## src/rtl/dcache_miss_ctrl_pkg.sv

```systemverilog
`default_nettype none
// ============================================================================
// Module      : dcache_miss_ctrl_pkg
// Description : Shared types and constants for the data-cache miss sequencer.
//               Holds the sequencer state encoding, default geometry and
//               helpers that derive address field widths from the geometry.
// Ports       : none (package)
// Revision    : 1.0 - initial release
// ============================================================================
package dcache_miss_ctrl_pkg;

    // Sequencer states; explicit 2-bit encoding.
    typedef enum logic [1:0] {
        ST_IDLE   = 2'd0,
        ST_WB     = 2'd1,
        ST_REFILL = 2'd2,
        ST_DONE   = 2'd3
    } state_t;

    localparam int C_DEF_MEM_LAT    = 4;
    localparam int C_DEF_LINE_WORDS = 4;
    localparam int C_DEF_INDEX_W    = 3;

    // Lowest address bit of the set index: word offset bits plus byte offset.
    function automatic int index_lsb(input int line_words);
        return $clog2(line_words) + 2;
    endfunction

    // Tag covers everything above the index field of a 32-bit byte address.
    function automatic int tag_width(input int index_w, input int line_words);
        return 32 - index_w - index_lsb(line_words);
    endfunction

endpackage : dcache_miss_ctrl_pkg
`default_nettype wire

```

## src/rtl/dcache_miss_ctrl_if.sv

```systemverilog
`default_nettype none
// ============================================================================
// Module      : dcache_miss_ctrl_if
// Description : Bundle between the miss sequencer, the MEM-stage pipeline,
//               the cache array and the data-memory port.
//               master : the miss sequencer (drives stall / memory / array
//                        control, samples request and array status)
//               slave  : pipeline + array + memory side
// Signals     : req, req_we, req_addr      MEM-stage access
//               hit, victim_dirty/tag/word  array status for indexed line
//               mem_rdata                   data memory read data
//               stall                       pipeline freeze
//               mem_req/we/addr/wdata       data memory port
//               word_idx, fill_we, tag_we, dirty_set   array control
// Revision    : 1.0 - initial release
// ============================================================================
interface dcache_miss_ctrl_if #(
    parameter int WORD_W = 2,
    parameter int TAG_W  = 25
);
    logic              req;
    logic              req_we;
    logic [31:0]       req_addr;
    logic              hit;
    logic              victim_dirty;
    logic [TAG_W-1:0]  victim_tag;
    logic [31:0]       victim_word;
    logic [31:0]       mem_rdata;

    logic              stall;
    logic              mem_req;
    logic              mem_we;
    logic [31:0]       mem_addr;
    logic [31:0]       mem_wdata;
    logic [WORD_W-1:0] word_idx;
    logic              fill_we;
    logic              tag_we;
    logic              dirty_set;

    modport master (
        input  req, req_we, req_addr, hit, victim_dirty, victim_tag,
               victim_word, mem_rdata,
        output stall, mem_req, mem_we, mem_addr, mem_wdata, word_idx,
               fill_we, tag_we, dirty_set
    );

    modport slave (
        output req, req_we, req_addr, hit, victim_dirty, victim_tag,
               victim_word, mem_rdata,
        input  stall, mem_req, mem_we, mem_addr, mem_wdata, word_idx,
               fill_we, tag_we, dirty_set
    );
endinterface : dcache_miss_ctrl_if
`default_nettype wire

```

## src/rtl/dcache_miss_ctrl_timer.sv

```systemverilog
`default_nettype none
// ============================================================================
// Module      : dcache_miss_ctrl_timer
// Description : Memory word timer. Counts MEM_LAT cycles per word and steps
//               the word index through the line. Both counters return to 0
//               after the last cycle of the last word, so the same timer
//               serves write-back and refill back to back.
// Ports       : i_clk, i_rst_n   clock, async active-low reset
//               i_en             a word transfer phase is active
//               o_word_idx       word within the line
//               o_last_cycle     final latency cycle of the current word
//               o_last_word      current word is the last of the line
// Revision    : 1.0 - initial release
// ============================================================================
module dcache_miss_ctrl_timer #(
    parameter int MEM_LAT    = 4,
    parameter int LINE_WORDS = 4,
    parameter int WORD_W     = $clog2(LINE_WORDS)
) (
    input  wire logic              i_clk,
    input  wire logic              i_rst_n,
    input  wire logic              i_en,
    output logic [WORD_W-1:0]      o_word_idx,
    output logic                   o_last_cycle,
    output logic                   o_last_word
);

    // A single-cycle latency still needs a 1-bit counter to stay legal.
    localparam int CNT_W = (MEM_LAT > 1) ? $clog2(MEM_LAT) : 1;

    logic [CNT_W-1:0]  r_cyc;
    logic [WORD_W-1:0] r_word;

    always_ff @(posedge i_clk or negedge i_rst_n) begin
        if (!i_rst_n) begin
            r_cyc  <= '0;
            r_word <= '0;
        end else if (i_en) begin
            if (o_last_cycle) begin
                r_cyc  <= '0;
                r_word <= o_last_word ? '0 : r_word + WORD_W'(1);
            end else begin
                r_cyc  <= r_cyc + CNT_W'(1);
            end
        end
    end

    assign o_last_cycle = (r_cyc == CNT_W'(MEM_LAT - 1));
    assign o_last_word  = (r_word == WORD_W'(LINE_WORDS - 1));
    assign o_word_idx   = r_word;

endmodule : dcache_miss_ctrl_timer
`default_nettype wire

```

## src/rtl/dcache_miss_ctrl.sv

```systemverilog
`default_nettype none
// ============================================================================
// Module      : dcache_miss_ctrl
// Description : Miss sequencer for a direct-mapped, write-back,
//               write-allocate data cache. On a miss it stalls the pipeline,
//               writes back a dirty victim word by word, refills the line in
//               order 0..LINE_WORDS-1, writes tag/valid, then releases the
//               stall so the replayed access hits.
// Ports       : i_clk     clock, all state on rising edge
//               i_rst_n   asynchronous active-low reset
//               bus       dcache_miss_ctrl_if.master (request, array status,
//                         memory port, array control, stall)
// Revision    : 1.0 - initial release
// ============================================================================
module dcache_miss_ctrl
    import dcache_miss_ctrl_pkg::*;
#(
    parameter int MEM_LAT    = C_DEF_MEM_LAT,
    parameter int LINE_WORDS = C_DEF_LINE_WORDS,
    parameter int INDEX_W    = C_DEF_INDEX_W,
    parameter int TAG_W      = tag_width(INDEX_W, LINE_WORDS)
) (
    input  wire logic          i_clk,
    input  wire logic          i_rst_n,
    dcache_miss_ctrl_if.master bus
);

    localparam int WORD_W  = $clog2(LINE_WORDS);
    localparam int IDX_LSB = index_lsb(LINE_WORDS);

    state_t             r_state;
    state_t             w_next;

    logic [TAG_W-1:0]   r_tag;
    logic [INDEX_W-1:0] r_index;
    logic [TAG_W-1:0]   r_victim_tag;

    logic [WORD_W-1:0]  w_word_idx;
    logic               w_last_cycle;
    logic               w_last_word;
    logic               w_timer_en;
    logic               w_phase_end;
    logic               w_miss;
    logic               w_unused_bits;

    // Byte/word offset of the request and the memory read data are not
    // needed here: the array takes read data directly under fill_we.
    assign w_unused_bits = ^{bus.req_addr[IDX_LSB-1:0], bus.mem_rdata};

    assign w_miss      = bus.req & ~bus.hit;
    assign w_timer_en  = (r_state == ST_WB) || (r_state == ST_REFILL);
    assign w_phase_end = w_last_cycle & w_last_word;

    dcache_miss_ctrl_timer #(
        .MEM_LAT    (MEM_LAT),
        .LINE_WORDS (LINE_WORDS),
        .WORD_W     (WORD_W)
    ) u_timer (
        .i_clk        (i_clk),
        .i_rst_n      (i_rst_n),
        .i_en         (w_timer_en),
        .o_word_idx   (w_word_idx),
        .o_last_cycle (w_last_cycle),
        .o_last_word  (w_last_word)
    );

    // ---------------------------------------------------------------- state
    always_ff @(posedge i_clk or negedge i_rst_n) begin
        if (!i_rst_n) begin
            r_state <= ST_IDLE;
        end else begin
            r_state <= w_next;
        end
    end

    // Miss address and victim tag are frozen at miss detection so later
    // pipeline activity on the request lines cannot disturb the sequence.
    always_ff @(posedge i_clk or negedge i_rst_n) begin
        if (!i_rst_n) begin
            r_tag        <= '0;
            r_index      <= '0;
            r_victim_tag <= '0;
        end else if ((r_state == ST_IDLE) && w_miss) begin
            r_tag        <= bus.req_addr[31 -: TAG_W];
            r_index      <= bus.req_addr[IDX_LSB +: INDEX_W];
            r_victim_tag <= bus.victim_tag;
        end
    end

    // ----------------------------------------------------------- next state
    always_comb begin
        w_next = r_state;
        case (r_state)
            ST_IDLE: begin
                if (w_miss) begin
                    w_next = bus.victim_dirty ? ST_WB : ST_REFILL;
                end
            end
            ST_WB: begin
                if (w_phase_end) begin
                    w_next = ST_REFILL;
                end
            end
            ST_REFILL: begin
                if (w_phase_end) begin
                    w_next = ST_DONE;
                end
            end
            ST_DONE: begin
                w_next = ST_IDLE;
            end
            default: begin
                w_next = ST_IDLE;
            end
        endcase
    end

    // -------------------------------------------------------------- outputs
    always_comb begin
        bus.stall     = 1'b0;
        bus.mem_req   = 1'b0;
        bus.mem_we    = 1'b0;
        bus.mem_addr  = '0;
        bus.mem_wdata = '0;
        bus.word_idx  = w_word_idx;
        bus.fill_we   = 1'b0;
        bus.tag_we    = 1'b0;
        bus.dirty_set = 1'b0;
        case (r_state)
            ST_IDLE: begin
                // Reset already forces IDLE; the reset term keeps the two
                // request-driven outputs low while reset is held as well.
                bus.stall     = w_miss & i_rst_n;
                bus.dirty_set = bus.req & bus.req_we & bus.hit & i_rst_n;
            end
            ST_WB: begin
                bus.stall     = 1'b1;
                bus.mem_req   = 1'b1;
                bus.mem_we    = 1'b1;
                bus.mem_addr  = {r_victim_tag, r_index, w_word_idx, 2'b00};
                bus.mem_wdata = bus.victim_word;
            end
            ST_REFILL: begin
                bus.stall     = 1'b1;
                bus.mem_req   = 1'b1;
                bus.mem_addr  = {r_tag, r_index, w_word_idx, 2'b00};
                // Memory data is valid only on the last latency cycle.
                bus.fill_we   = w_last_cycle;
            end
            ST_DONE: begin
                bus.stall     = 1'b1;
                bus.tag_we    = 1'b1;
            end
            default: begin
                bus.stall     = 1'b0;
            end
        endcase
    end

endmodule : dcache_miss_ctrl
`default_nettype wire
```

## src/flat_wrapper.sv

```systemverilog
// flat-port wrapper written by rule: the top's interface ports become plain ports
module dcache_miss_ctrl_flat import dcache_miss_ctrl_pkg::*;
#(
    parameter int MEM_LAT    = C_DEF_MEM_LAT,
    parameter int LINE_WORDS = C_DEF_LINE_WORDS,
    parameter int INDEX_W    = C_DEF_INDEX_W,
    parameter int TAG_W      = tag_width(INDEX_W, LINE_WORDS)
)
  (i_clk, i_rst_n, bus_req, bus_req_we, bus_req_addr, bus_hit, bus_victim_dirty, bus_victim_tag, bus_victim_word, bus_mem_rdata, bus_stall, bus_mem_req, bus_mem_we, bus_mem_addr, bus_mem_wdata, bus_word_idx, bus_fill_we, bus_tag_we, bus_dirty_set);
  dcache_miss_ctrl_if #(.TAG_W(TAG_W)) bus_i ();
  input  wire logic i_clk;
  input  wire logic i_rst_n;
  input wire logic [$bits(bus_i.req)-1:0] bus_req;
  input wire logic [$bits(bus_i.req_we)-1:0] bus_req_we;
  input wire logic [$bits(bus_i.req_addr)-1:0] bus_req_addr;
  input wire logic [$bits(bus_i.hit)-1:0] bus_hit;
  input wire logic [$bits(bus_i.victim_dirty)-1:0] bus_victim_dirty;
  input wire logic [$bits(bus_i.victim_tag)-1:0] bus_victim_tag;
  input wire logic [$bits(bus_i.victim_word)-1:0] bus_victim_word;
  input wire logic [$bits(bus_i.mem_rdata)-1:0] bus_mem_rdata;
  output wire logic [$bits(bus_i.stall)-1:0] bus_stall;
  output wire logic [$bits(bus_i.mem_req)-1:0] bus_mem_req;
  output wire logic [$bits(bus_i.mem_we)-1:0] bus_mem_we;
  output wire logic [$bits(bus_i.mem_addr)-1:0] bus_mem_addr;
  output wire logic [$bits(bus_i.mem_wdata)-1:0] bus_mem_wdata;
  output wire logic [$bits(bus_i.word_idx)-1:0] bus_word_idx;
  output wire logic [$bits(bus_i.fill_we)-1:0] bus_fill_we;
  output wire logic [$bits(bus_i.tag_we)-1:0] bus_tag_we;
  output wire logic [$bits(bus_i.dirty_set)-1:0] bus_dirty_set;
  assign bus_i.req = bus_req;
  assign bus_i.req_we = bus_req_we;
  assign bus_i.req_addr = bus_req_addr;
  assign bus_i.hit = bus_hit;
  assign bus_i.victim_dirty = bus_victim_dirty;
  assign bus_i.victim_tag = bus_victim_tag;
  assign bus_i.victim_word = bus_victim_word;
  assign bus_i.mem_rdata = bus_mem_rdata;
  assign bus_stall = bus_i.stall;
  assign bus_mem_req = bus_i.mem_req;
  assign bus_mem_we = bus_i.mem_we;
  assign bus_mem_addr = bus_i.mem_addr;
  assign bus_mem_wdata = bus_i.mem_wdata;
  assign bus_word_idx = bus_i.word_idx;
  assign bus_fill_we = bus_i.fill_we;
  assign bus_tag_we = bus_i.tag_we;
  assign bus_dirty_set = bus_i.dirty_set;
  dcache_miss_ctrl #(.MEM_LAT(MEM_LAT), .LINE_WORDS(LINE_WORDS), .INDEX_W(INDEX_W), .TAG_W(TAG_W)) u_core (.i_clk(i_clk), .i_rst_n(i_rst_n), .bus(bus_i));
endmodule
```

## config.mk

```make
export PLATFORM = asap7
export DESIGN_NAME = dcache_miss_ctrl_flat
export DESIGN_NICKNAME = d
export VERILOG_FILES = /design/src/rtl/dcache_miss_ctrl_pkg.sv /design/src/rtl/dcache_miss_ctrl_if.sv /design/src/rtl/dcache_miss_ctrl_timer.sv /design/src/rtl/dcache_miss_ctrl.sv /design/src/flat_wrapper.sv
export SDC_FILE = /design/constraint.sdc
export NUM_CORES = 1
export LEC_CHECK = 0
export ABC_AREA = 1
export BUFFER_PORTS_ARGS = -buffer_cell BUFx2_ASAP7_75t_R
export CORE_ASPECT_RATIO = 0.8
export CORE_UTILIZATION = 35
export CORNER = TC
export CTS_CLUSTER_SIZE = 40
export DETAILED_ROUTE_END_ITERATION = 8
export HOLD_SLACK_MARGIN = 6.0
export PLACE_DENSITY_LB_ADDON = 0.12
export SLEW_MARGIN = 20
export SYNTH_ARGS = -nofsm -noshare
export SYNTH_HDL_FRONTEND = slang
export SYNTH_SLANG_ARGS = --single-unit
export TNS_END_PERCENT = 5
```

## constraint.sdc

```tcl
# times in ps, capacitances in fF
create_clock -name i_clk -period 370 [get_ports i_clk]
set_input_delay 74 -clock i_clk [delete_from_list [all_inputs] [get_ports i_clk]]
set_output_delay 74 -clock i_clk [all_outputs]
set_load 2 [all_outputs]
```

==> results of run 1 <==
-- kinds of logic after synthesis --
family / after synthesis / share of synthesized area
and+or+nand+nor: 112 / 0.2119
buffers and inverters: 86 / 0.1103
AOI/OAI and AO/OA: 84 / 0.1931
DFF: 59 / 0.4724
xor gates and xnor gates: 3 / 0.01047
other: 2 / 0.001848
-- power by group through the flow --
stage	registers, mW	logic (mW)	clock network [mW]
global route	0.406	0.660	0.163
floorplan	0.395	0.486	0
finish	0.399	0.623	0.153
CTS	0.401	0.622	0.156
global placement	0.407	0.609	0
detailed placement	0.408	0.612	0
-- worst max-delay path: stages, from the launching register on --
cell         delay, ps
DFFASRHQNx1         89
BUFx6f              30
XNOR2x2             57
INVx1               22
BUFx2               25
-- final timing paths --
| path | endpoint | cells past startpoint |
|---|---|---|
| worst max-delay path | bus_mem_req | 4 |
| worst min-delay path | u_core.r_tag[9] | 2 |
| worst max register to register | u_core.r_tag[1] | 6 |
| worst min register to register | u_core.u_timer.r_cyc[1] | 2 |
| max in group asynchronous | u_core.r_victim_tag[8] | 2 |
| min in group asynchronous | u_core.u_timer.o_word_idx[0] | 2 |
-- synthesized netlist by cell type --
library cell   n  share of area
OA21x2         2         0.0043
BUFx12f        1         0.0055
TIELOx1        1        0.00092
DFFASRHQNx1   59           0.47
NOR2x2         2         0.0062
AND2x2         3         0.0055
AO21x2        29          0.063
INVx2          1         0.0012
INVx1         59          0.055
AND2x4         1         0.0031
AO22x1        16          0.044
AO22x2         9          0.028
AND3x1        34          0.063
XOR2x2         2         0.0068
BUFx3          5         0.0092
TIEHIx1        1        0.00092
XNOR2x1        1         0.0037
BUFx4f         3         0.0074
AOI21x1        2         0.0049
NAND2x1        6          0.011
NOR2x1        65           0.12
NAND2x2        1         0.0031
AO21x1        24          0.044
BUFx6f         4          0.012
OAI21x1        2         0.0049
BUFx2         13          0.020
-- sequential cells by signal (all words and copies together) (netlist names) --
register,count
u_core.r_tag,25
u_core.r_victim_tag,25
u_core.r_index,3
u_core.r_state,2
u_core.u_timer.o_word_idx,2
u_core.u_timer.r_cyc,2
-- per-stage QoR --
step,power (mW),cells
after floorplan,0.8808,405
after global placement,1.016,622
after detailed placement,1.020,622
after CTS,1.179,640
after global routing,1.229,642
final,1.176,642
-- metal layers --
layer	track usage	routed length, um
M7	0	0
M6	0	0
M5	0.04299	103
M4	0.03226	94
M3	0.1264	470
M2	0.1618	427
-- layout make-up --
| class | instances | area, um2 | area share |
|---|---|---|---|
| inverter | 60 | 2.639 | 0.04107 |
| timing repair buffer | 171 | 12.86 | 0.2001 |
| clock buffer | 13 | 1.618 | 0.02519 |
| multi-input combinational | 199 | 19.65 | 0.3059 |
| sequential | 59 | 22.37 | 0.3481 |
| tap | 76 | 2.216 | 0.03449 |
| clock inverter | 3 | 0.2333 | 0.003631 |
| tie | 61 | 2.668 | 0.04152 |
-- what timing repair did --
item | in CTS | in global routing
setup endpoints to repair | 26 | 25
pin swaps | 0 | 0
hold buffers | 0 | 0
gates resized for setup | 1 | 0
setup buffers | 2 | 2
==> summary.md, run 1 <==
| Metric | Value |
|---|---|
| Setup violators final | 0 |
| TritonCTS Buffers | 9 |
| Clk pwr share | 0.130 |
| Full die area | between 150 and 200 um2 |
| Skew final | approximately 3.2 ps |
| Remaining Overflow, GRT | 0 |
| P per Cell Area | between 15000 and 20000 nW/um2 |
| Combinational fraction of design power | 0.530 |
| CP Max Fanout | 11 |
| Total negative slack | 0 ps |
| Most common cell after layout, fill and taps aside | BUFx2 |
| Sequential area share after synthesis | 0.4724 |
| CP endpoint kind | output pin |
| Final Hold Slack | between 30 and 40 ps |
| Outcome | finished, final reports clean |
| Pint | ~0.7 mW |
| WL final | 1096 um |
| Die width | 15.00 um |
| Netlist cell types | 26 |
| Crit path kind | flip-flop to output pin |
| Clk pin slew, worst setup/hold paths | around 21 ps |
| Core Footprint | about 130 um2 |
| Hold Fails Final Rpt | 0 |
| Worst setup margin | around 12 ps |
| Avg Vias per Cell | 5.793 |
| Iteration count of the initial detailed-routing pass | 4 |
| Critical Path Source Type | flip-flop |
| CP Data Arrival Time | between 200 and 300 ps |
| H-tree depth | 3 |
| Synth Cell Area | about 47 um2 |
| R2R Setup Slk | between 70 and 80 ps |
| Area delta synth->final | 35.73% |
| Pin count of the biggest net entering global routing | 55 |
| Max VDD drop | around 3.8 mV |
| Cells after Synth | between 300 and 400 |
| CP required | 296 ps |
| Hold_sp | bus_req_addr[16] |
| Share of layout cells above drive strength 1 | 0.4205 |
| Place WS | about 64 ps |
| Deepest clock path buffer count | 2 |
| Ant diodes | 0 |
| Minimum clock period | around 360 ps |
| Drc violations | 0 |
| Hpwl dp | approximately 790 um |
| DRT antenna net count | 0 |
| Clock Tree Root | BUFx4 |
| Final Util | 0.4832 |
| # clock sinks | 59 |
| Reg-to-reg startpoint | u_core.r_state[0] |
| Filler instances | roughly 760 |
| Port Buffers | 160 |
| Placed Area | ~62 um2 |
| Total track usage | 0.07271 |
| Die Ht | roughly 12 um |
| Worst-skew pair later-pin latency | about 60 ps |
| Ys Warns | 1 |
| IO Count | 199 |
| Sw power | about 0.46 mW |
| Leak Pwr | roughly 44 nW |
| Fin crit share | 0.9689 |
| Cell Rows | 38 |
| Initial core utilization | 0.3560 |
| Register share of total power | 0.340 |
| Drt initial violations | 68 |
| Final Cell Area | ~64 um2 |
| Max transition margin | 0.6592 |
| Worst slew pin tran | approximately 110 ps |
| Final Max Tran Viols | 0 |
| Switching Fraction | 0.3876 |
| Hold Crit Class | input pin to flip-flop |
| CTS tree | done |
| Max cap viols | 0 |
| Gpl congestion | 0.5386 |
| DR WL/cell | ~1.7 um |
| Most frequent cells in the layout | 160 x BUFx2, 65 x NOR2x1, 59 x INVx1, 59 x DFFASRHQNx1, 59 x TIEHIx1 |
| Via count | about 3700 |
| Final net count | approximately 690 |
| First-pass GRT wire length | between 1500 and 2000 um |
| Post-Syn Area per Cell | approximately 0.14 um2 |
| Unrepaired setup endpoints after global routing | no |
| Max Freq | between 2000 and 3000 MHz |
| Seq cells post-synth | 59 |
| Vias in the first global route | ~3700 |
| Critical Path Start | u_core.r_state[1] |
(Power assumes the default switching activity.)
==> run 2, diff against run 1 <==
==> constraint.sdc (replaced) <==
# times in ps, capacitances in fF
create_clock -name i_clk -period 370 [get_ports i_clk]
set_input_delay 18.5 -clock i_clk [delete_from_list [all_inputs] [get_ports i_clk]]
set_output_delay 18.5 -clock i_clk [all_outputs]
set_load 2 [all_outputs]
==> run 2 against run 1 <==
First-iteration DRC count is 66% higher; sequential share of layout area is 4.1 points lower; via count is 14% higher; final area is 13% higher; largest cell class unchanged; largest power group unchanged; highest routed layer unchanged.
==> summary.md, run 2 (synthesized netlist as in run 1, its figures left out) <==
| Metric | Value |
|---|---|
| Outcome | finished, final reports clean (unchanged) |
| Minimum clock period | 338.8 ps (was 358.5 ps) |
| Full die area | 186.1 um2 (unchanged) |
| Worst-skew pair later-pin latency | 61 ps (was 60 ps) |
| Cell Rows | 38 (unchanged) |
| Unrepaired setup endpoints after global routing | no (unchanged) |
| Total track usage | 0.07806 (was 0.07271) |
| # clock sinks | 59 (unchanged) |
| Clock Tree Root | BUFx4 (unchanged) |
| Setup violators final | 0 (unchanged) |
| Biggest regs | u_core.r_tag x25, u_core.r_victim_tag x25, u_core.r_index x3 (unchanged) |
| Clk pin slew, worst setup/hold paths | 20 ps (was 21 ps) |
| Drc violations | 0 (unchanged) |
| CP endpoint kind | output pin (unchanged) |
| WL final | 1153 um (was 1096 um) |
| Initial core utilization | 0.3560 (unchanged) |
| Iteration count of the initial detailed-routing pass | 4 (unchanged) |
| Worst slew pin tran | 129.0 ps (was 109.1 ps) |
| Worst-path cell chain | INVx2 > BUFx3 > AND2x4 > AO22x1 > BUFx2 (was BUFx6f > XNOR2x2 > INVx1 > BUFx2) |
| DRT antenna net count | 0 (unchanged) |
| Die Ht | 12.40 um (unchanged) |
| Die width | 15.00 um (unchanged) |
| Gpl congestion | 0.5332 (was 0.5386) |
| CP Max Fanout | 33 (was 11) |
| Slowest CP cell | DFFASRHQNx1 (unchanged) |
| Ant diodes | 0 (unchanged) |
| Hold Crit Class | input pin to flip-flop (unchanged) |
| P per Cell Area | 16610 nW/um2 (was 18300 nW/um2) |
| Port Buffers | 160 (unchanged) |
| Max transition margin | 0.5968 (was 0.6592) |
| Pin count of the biggest net entering global routing | 35 (was 55) |
| Via count | 4249 (was 3719) |
| Hold Fails Final Rpt | 0 (unchanged) |
| Most frequent cells in the layout | 272 x BUFx2, 64 x NOR2x1, 59 x INVx1, 59 x DFFASRHQNx1, 59 x TIEHIx1 (was 160 x BUFx2, 65 x NOR2x1, 59 x INVx1, 59 x DFFASRHQNx1, 59 x TIEHIx1) |
| Fin crit share | 0.9156 (was 0.9689) |
| Avg Vias per Cell | 5.613 (was 5.793) |
| CTS tree | done (unchanged) |
| Final net count | 803 (was 688) |
| Crit path kind | flip-flop to output pin (unchanged) |
| Vias in the first global route | 4228 (was 3704) |
| Max Freq | 2952 MHz (was 2789 MHz) |
| First-pass GRT wire length | 1892 um (was 1717 um) |
| Area delta synth->final | 53.74% (was 35.73%) |
| Share of layout cells above drive strength 1 | 0.5184 (was 0.4205) |
| H-tree depth | 3 (unchanged) |
| CP required | 352 ps (was 296 ps) |
| IO Count | 199 (unchanged) |
| Deepest clock path buffer count | 2 (unchanged) |
| Final Max Tran Viols | 0 (unchanged) |
| Cells after DPL | 624 (was 622) |
| Hpwl dp | 806.1 um (was 787.8 um) |
| Drt initial violations | 113 (was 68) |
| Skew final | 4.018 ps (was 3.181 ps) |
| Final std cells w/o fill | 757 (was 642) |
| Max cap viols | 0 (unchanged) |
| Max VDD drop | 3.943 mV (was 3.750 mV) |
| CP Data Arrival Time | 320 ps (was 284 ps) |
| Max incr delay on CP | 78 ps (was 89 ps) |
| Remaining Overflow, GRT | 0 (unchanged) |
| Leak Pwr | 52.29 nW (was 43.92 nW) |
| R2R depth | 6 (unchanged) |
| Most common cell after layout, fill and taps aside | BUFx2 (unchanged) |
| Total negative slack | 0 ps (unchanged) |
| Core Footprint | 133.0 um2 (unchanged) |
| DR WL/cell | 1.523 um (was 1.707 um) |
| TritonCTS Buffers | 9 (unchanged) |
| Critical Path Source Type | flip-flop (unchanged) |
| Worst hold path cell count | 4 (was 2) |
==> run 2: changes by cell type in the layout (fill, tap and decap cells not counted), sizes merged <==
cell and change:
INV -3, BUF +118
==> run 2: timing repair <==
action,CTS,global route
hold buffers,109,0
endpoints found under the hold margin,81,0
setup endpoints to repair,0,1
setup buffers,0,8
gates resized for setup,0,1
==> run 2: layout make-up <==
| cell class | count | area [um2] |
|---|---|---|
| Fill cell | 745 | 60.19 |
| Sequential cell | 59 | 22.37 |
| Timing Repair Buffer | 286 | 21.27 |
| Multi-Input combinational cell | 199 | 19.73 |
| Tie cell | 61 | 2.668 |
| Inverter | 60 | 2.639 |
| Tap cell | 76 | 2.216 |
| Clock buffer | 16 | 1.895 |
==> run 2: report_power, final <==
group | internal [mW] | total [mW] | switching, mW | leakage [nW]
clock network | 0.0918 | 0.156 | 0.0643 | 2.37
logic | 0.334 | 0.655 | 0.321 | 39.7
registers | 0.324 | 0.398 | 0.0739 | 10.2
total | 0.750 | 1.21 | 0.459 | 52.3
==> run 2: per-layer routing <==
layer  vias up  routed length (um)  global-route usage
M3         260                 549              0.1512
M7           -                   0                   0
M1        1694                   -                   -
M2        2172                 428              0.1671
M6           0                   0                   0
M5           0                  82             0.03529
M4         123                  93             0.03205
==> run 2: final timing paths <==
kind,start,end,slack (ps)
hold reg to reg,u_core.u_timer.r_cyc[1],u_core.u_timer.r_cyc[1],75
max in group asynchronous,i_rst_n,u_core.r_tag[11],321
min in group asynchronous,i_rst_n,u_core.r_state[1],11
hold / removal,bus_req_addr[12],u_core.r_tag[5],10
setup reg to reg,u_core.r_state[0],u_core.r_victim_tag[1],83
setup / recovery,u_core.r_state[0],bus_mem_addr[13],31
==> run 2: worst max-delay path: cells and delay by family (launching register included) <==
| family | cells | cell delay (ps) |
|---|---|---|
| and+or+nand+nor | 1 | 51 |
| DFF | 1 | 78 |
| buffers and inverters | 3 | 93 |
| AOI/OAI and AO/OA | 1 | 31 |
==> run 2: per-stage QoR <==
stage | utilization | hold WS (ps) | setup WS (ps) | total power, mW | cell area, um2
2_1_floorplan | - | -2.663 | 152.1 | 0.8808 | 49.92
3_3_place_gp | 0.4677 | 43.10 | 82.13 | 1.018 | 62.18
3_5_place_dp | 0.4677 | 43.41 | 80.82 | 1.023 | 62.18
4_1_cts | 0.5417 | 8.231 | 12.93 | 1.199 | 72.03
5_1_grt | 0.5474 | 6.501 | 13.64 | 1.262 | 72.78
6_report | 0.5474 | 9.792 | 31.23 | 1.209 | 72.78
==> run 3, diff against run 2 <==
Settings changed: CAP_MARGIN from default to 20, SYNTH_HIERARCHICAL from default to 1, SYNTH_MINIMUM_KEEP_SIZE from default to 0.
==> run 3 against run 2 <==
Synthesized area is 2.2% lower; cell count fell by 7.0%; count of clock-buffer cells in the layout shrank 2; total power shrank 1.1%; register-to-register slack improved by 15 ps; first-iteration DRC count down 57%; highest routed layer unchanged.
==> summary.md, run 3 <==
| Metric | Value |
|---|---|
| Pint | 0.7257 mW (was 0.7499 mW) |
| CTS tree | done (unchanged) |
| Worst slew pin tran | 109.5 ps (was 129.0 ps) |
| Critical Path Source Type | flip-flop (unchanged) |
| DRT antenna net count | 0 (unchanged) |
| Gpl congestion | 0.5365 (was 0.5332) |
| H-tree depth | 3 (unchanged) |
| Area leader, netlist | DFFASRHQNx1 (unchanged) |
| Crit path kind | flip-flop to output pin (unchanged) |
| Unrepaired setup endpoints after global routing | no (unchanged) |
| WL final | 1181 um (was 1153 um) |
| Skew final | 3.695 ps (was 4.018 ps) |
| Full die area | 182.5 um2 (was 186.1 um2) |
| Final Max Tran Viols | 0 (unchanged) |
| Setup bufs post-CTS | 0 (unchanged) |
| Seq cells post-synth | 59 (unchanged) |
| Sequential area share after synthesis | 0.4833 (was 0.4724) |
| Register share of total power | 0.354 (was 0.329) |
| Clock Tree Root | BUFx4 (unchanged) |
| Vias in the first global route | 4136 (was 4228) |
| Clk pin slew, worst setup/hold paths | 20 ps (about the same) |
| Max VDD drop | 3.927 mV (was 3.943 mV) |
| R2R Setup Slk | 98 ps (was 83 ps) |
| Reg-to-reg startpoint | u_core/r_state[0] (was u_core.r_state[0]) |
| TritonCTS Buffers | 9 (unchanged) |
| Area of the multi-input gates | 20.82 um2 (was 19.73 um2) |
| Core Footprint | 127.9 um2 (was 133.0 um2) |
| Outcome | finished, final reports clean (unchanged) |
| Total track usage | 0.08126 (was 0.07806) |
| CP Data Arrival Time | 308 ps (was 320 ps) |
| Drt initial violations | 49 (was 113) |
| Post-Syn Area per Cell | 0.1532 um2 (was 0.1368 um2) |
| Synth top area share | 0.4833 (was 0.4724) |
| First-pass GRT wire length | 1928 um (was 1892 um) |
| FFs w/ async S/R, synth | 1.000 (unchanged) |
| Synth Cell Area | 46.28 um2 (was 47.34 um2) |
| Max transition margin | 0.6578 (was 0.5968) |
| P per Cell Area | 16840 nW/um2 (was 16610 nW/um2) |
| Leak Pwr | 52.57 nW (was 52.29 nW) |
| Cell Rows | 37 (was 38) |
| Max cap viols | 0 (unchanged) |
| Switching Fraction | 0.3927 (was 0.3797) |
| Area delta synth->final | 53.40% (was 53.74%) |
| R2R depth | 4 (was 6) |
| Worst setup margin | 43.46 ps (was 31.23 ps) |
| Avg Vias per Cell | 5.845 (was 5.613) |
| Ant diodes | 0 (unchanged) |
| Worst-skew pair later-pin latency | 61 ps (about the same) |
| Clk pwr share | 0.117 (was 0.129) |
| Share of layout cells above drive strength 1 | 0.5762 (was 0.5184) |
| Filler instances | 683 (was 745) |
| Iteration count of the initial detailed-routing pass | 3 (was 4) |
| Hpwl dp | 825.2 um (was 806.1 um) |
| Total negative slack | 0 ps (unchanged) |
| DR WL/cell | 1.678 um (was 1.523 um) |
| Final std cells w/o fill | 704 (was 757) |
| Register area | 22.37 um2 (unchanged) |
| Cells after Synth | 302 (was 346) |
| Top_reg_cell synth | DFFASRHQNx1 (unchanged) |
| Sw power | 0.4694 mW (was 0.4590 mW) |
| Most area-consuming cells after synthesis | DFFASRHQNx1 48%, NAND2x1 12%, OA21x2 12% (was DFFASRHQNx1 47%, NOR2x1 12%, AND3x1 6.3%) |
| Max Freq | 3062 MHz (was 2952 MHz) |
| Initial core utilization | 0.3620 (was 0.3560) |
| Final Util | 0.5553 (was 0.5474) |
| Commonest cells post-synth | 64 x NAND2x1, 59 x DFFASRHQNx1, 53 x OA21x2, 33 x AND3x1, 25 x OAI22x1 (was 65 x NOR2x1, 59 x DFFASRHQNx1, 59 x INVx1, 34 x AND3x1, 29 x AO21x2) |
| Fin crit share | 0.8825 (was 0.9156) |
| Final Power | 1.195 mW (was 1.209 mW) |
| Pin count of the biggest net entering global routing | 60 (was 35) |
| Resize count post-CTS | 0 (unchanged) |
| Via count | 4115 (was 4249) |
| Netlist cell types | 25 (was 26) |
| IO Count | 199 (unchanged) |
| Drc violations | 0 (unchanged) |
| Place WS | 101.9 ps (was 80.82 ps) |
| Combinational fraction of design power | 0.529 (was 0.542) |
| R2R Path End | u_core/r_victim_tag[19] (was u_core.r_victim_tag[1]) |
| Setup violators final | 0 (unchanged) |
| Biggest regs | u_core/r_tag x25, u_core/r_victim_tag x25, u_core/r_index x3 (was u_core.r_tag x25, u_core.r_victim_tag x25, u_core.r_index x3) |
| Minimum clock period | 326.5 ps (was 338.8 ps) |
| Deepest clock path buffer count | 2 (unchanged) |
| Hold Fails Final Rpt | 0 (unchanged) |
| Most frequent cells in the layout | 273 x BUFx2, 64 x NAND2x1, 59 x DFFASRHQNx1, 59 x TIEHIx1, 53 x OA21x2 (was 272 x BUFx2, 64 x NOR2x1, 59 x INVx1, 59 x DFFASRHQNx1, 59 x TIEHIx1) |
| Die Ht | 12.28 um (was 12.40 um) |
| Ys Warns | 34 (was 1) |
| Die width | 14.86 um (was 15.00 um) |
| Most common cell after layout, fill and taps aside | BUFx2 (unchanged) |
| Port Buffers | 160 (unchanged) |
| Cells after DPL | 579 (was 624) |
| # hold bufs at CTS | 110 (was 109) |
| Hold Crit Class | input pin to asynchronous set/reset pin (was input pin to flip-flop) |
| CP required | 352 ps (about the same) |
| Final net count | 753 (was 803) |
| CP Max Fanout | 8 (was 33) |
| Top-count cell post-synth | NAND2x1 (was NOR2x1) |
| Remaining Overflow, GRT | 0 (unchanged) |
| # clock sinks | 59 (unchanged) |
| CP endpoint kind | output pin (unchanged) |
[run 3: cell types whose count changed in the layout (fill, tap and decap cells not counted), moves of 9 or more]
cell | previous run | this run
OAI22x1 | 0 | 25
AO22x1 | 16 | 0
AO22x2 | 9 | 0
NAND2x1 | 6 | 64
OA21x2 | 2 | 53
AO21x1 | 24 | 2
INVx1 | 59 | 10
AO21x2 | 29 | 0
NOR2x1 | 64 | 6
[run 3: cell families after synthesis]
kind of cell / count (synthesis) / share of synthesized area
simple gates: 113 / 0.2202
compound gates: 85 / 0.2120
flops: 59 / 0.4833
buf+inv: 37 / 0.06396
xor+xnor: 5 / 0.01764
other cells: 3 / 0.002836
[run 3: critical path: stages (launching register included)]
cell and delay, ps:
DFFASRHQNx1 94, XNOR2x2 57, INVx1 40, AND2x2 32
BUFx2 21
[run 3: cell type report]
cell class / count / share of cell area
sequential: 59 / 0.3151
multi-input combinational: 203 / 0.2933
timing repair buffer: 280 / 0.2929
tie: 61 / 0.03758
tap: 74 / 0.03040
clock buffer: 14 / 0.02136
inverter: 12 / 0.008215
clock inverter: 1 / 0.001232
[run 3: layer usage]
metal,GRT usage,vias up,wire [um]
M1,-,1598,-
M2,0.1754,2197,463
M3,0.1550,238,531
M4,0.03644,82,103
M5,0.03436,0,83
M6,0,0,0
M7,0,-,0
[run 3: metrics by stage]
stage	hold slack, ps	cell area (um2)
floorplan	-2.663	48.81
global placement	45.72	61.37
detailed placement	45.81	61.37
CTS	7.581	70.99
global route	7.086	70.99
finish	8.132	70.99
[run 3: power by group through the flow]
stage / clock, mW / combinational, mW / sequential, mW
finish: 0.140 / 0.632 / 0.423
floorplan: 0 / 0.474 / 0.415
detailed placement: 0 / 0.614 / 0.429
CTS: 0.143 / 0.637 / 0.424
global placement: 0 / 0.612 / 0.428
global route: 0.148 / 0.665 / 0.430
[run 3: how the worst max path moves through the flow]
stage                                    endpoint         startpoint
after detailed placement  u_core/r_victim_tag[21]  u_core/r_state[0]
after global routing              bus_mem_addr[3]  u_core/r_state[0]
after CTS                         bus_mem_addr[3]  u_core/r_state[0]
after global placement    u_core/r_victim_tag[17]  u_core/r_state[0]
after floorplan           u_core/u_timer/r_cyc[1]  u_core/r_state[1]
final                             bus_mem_addr[3]  u_core/r_state[0]
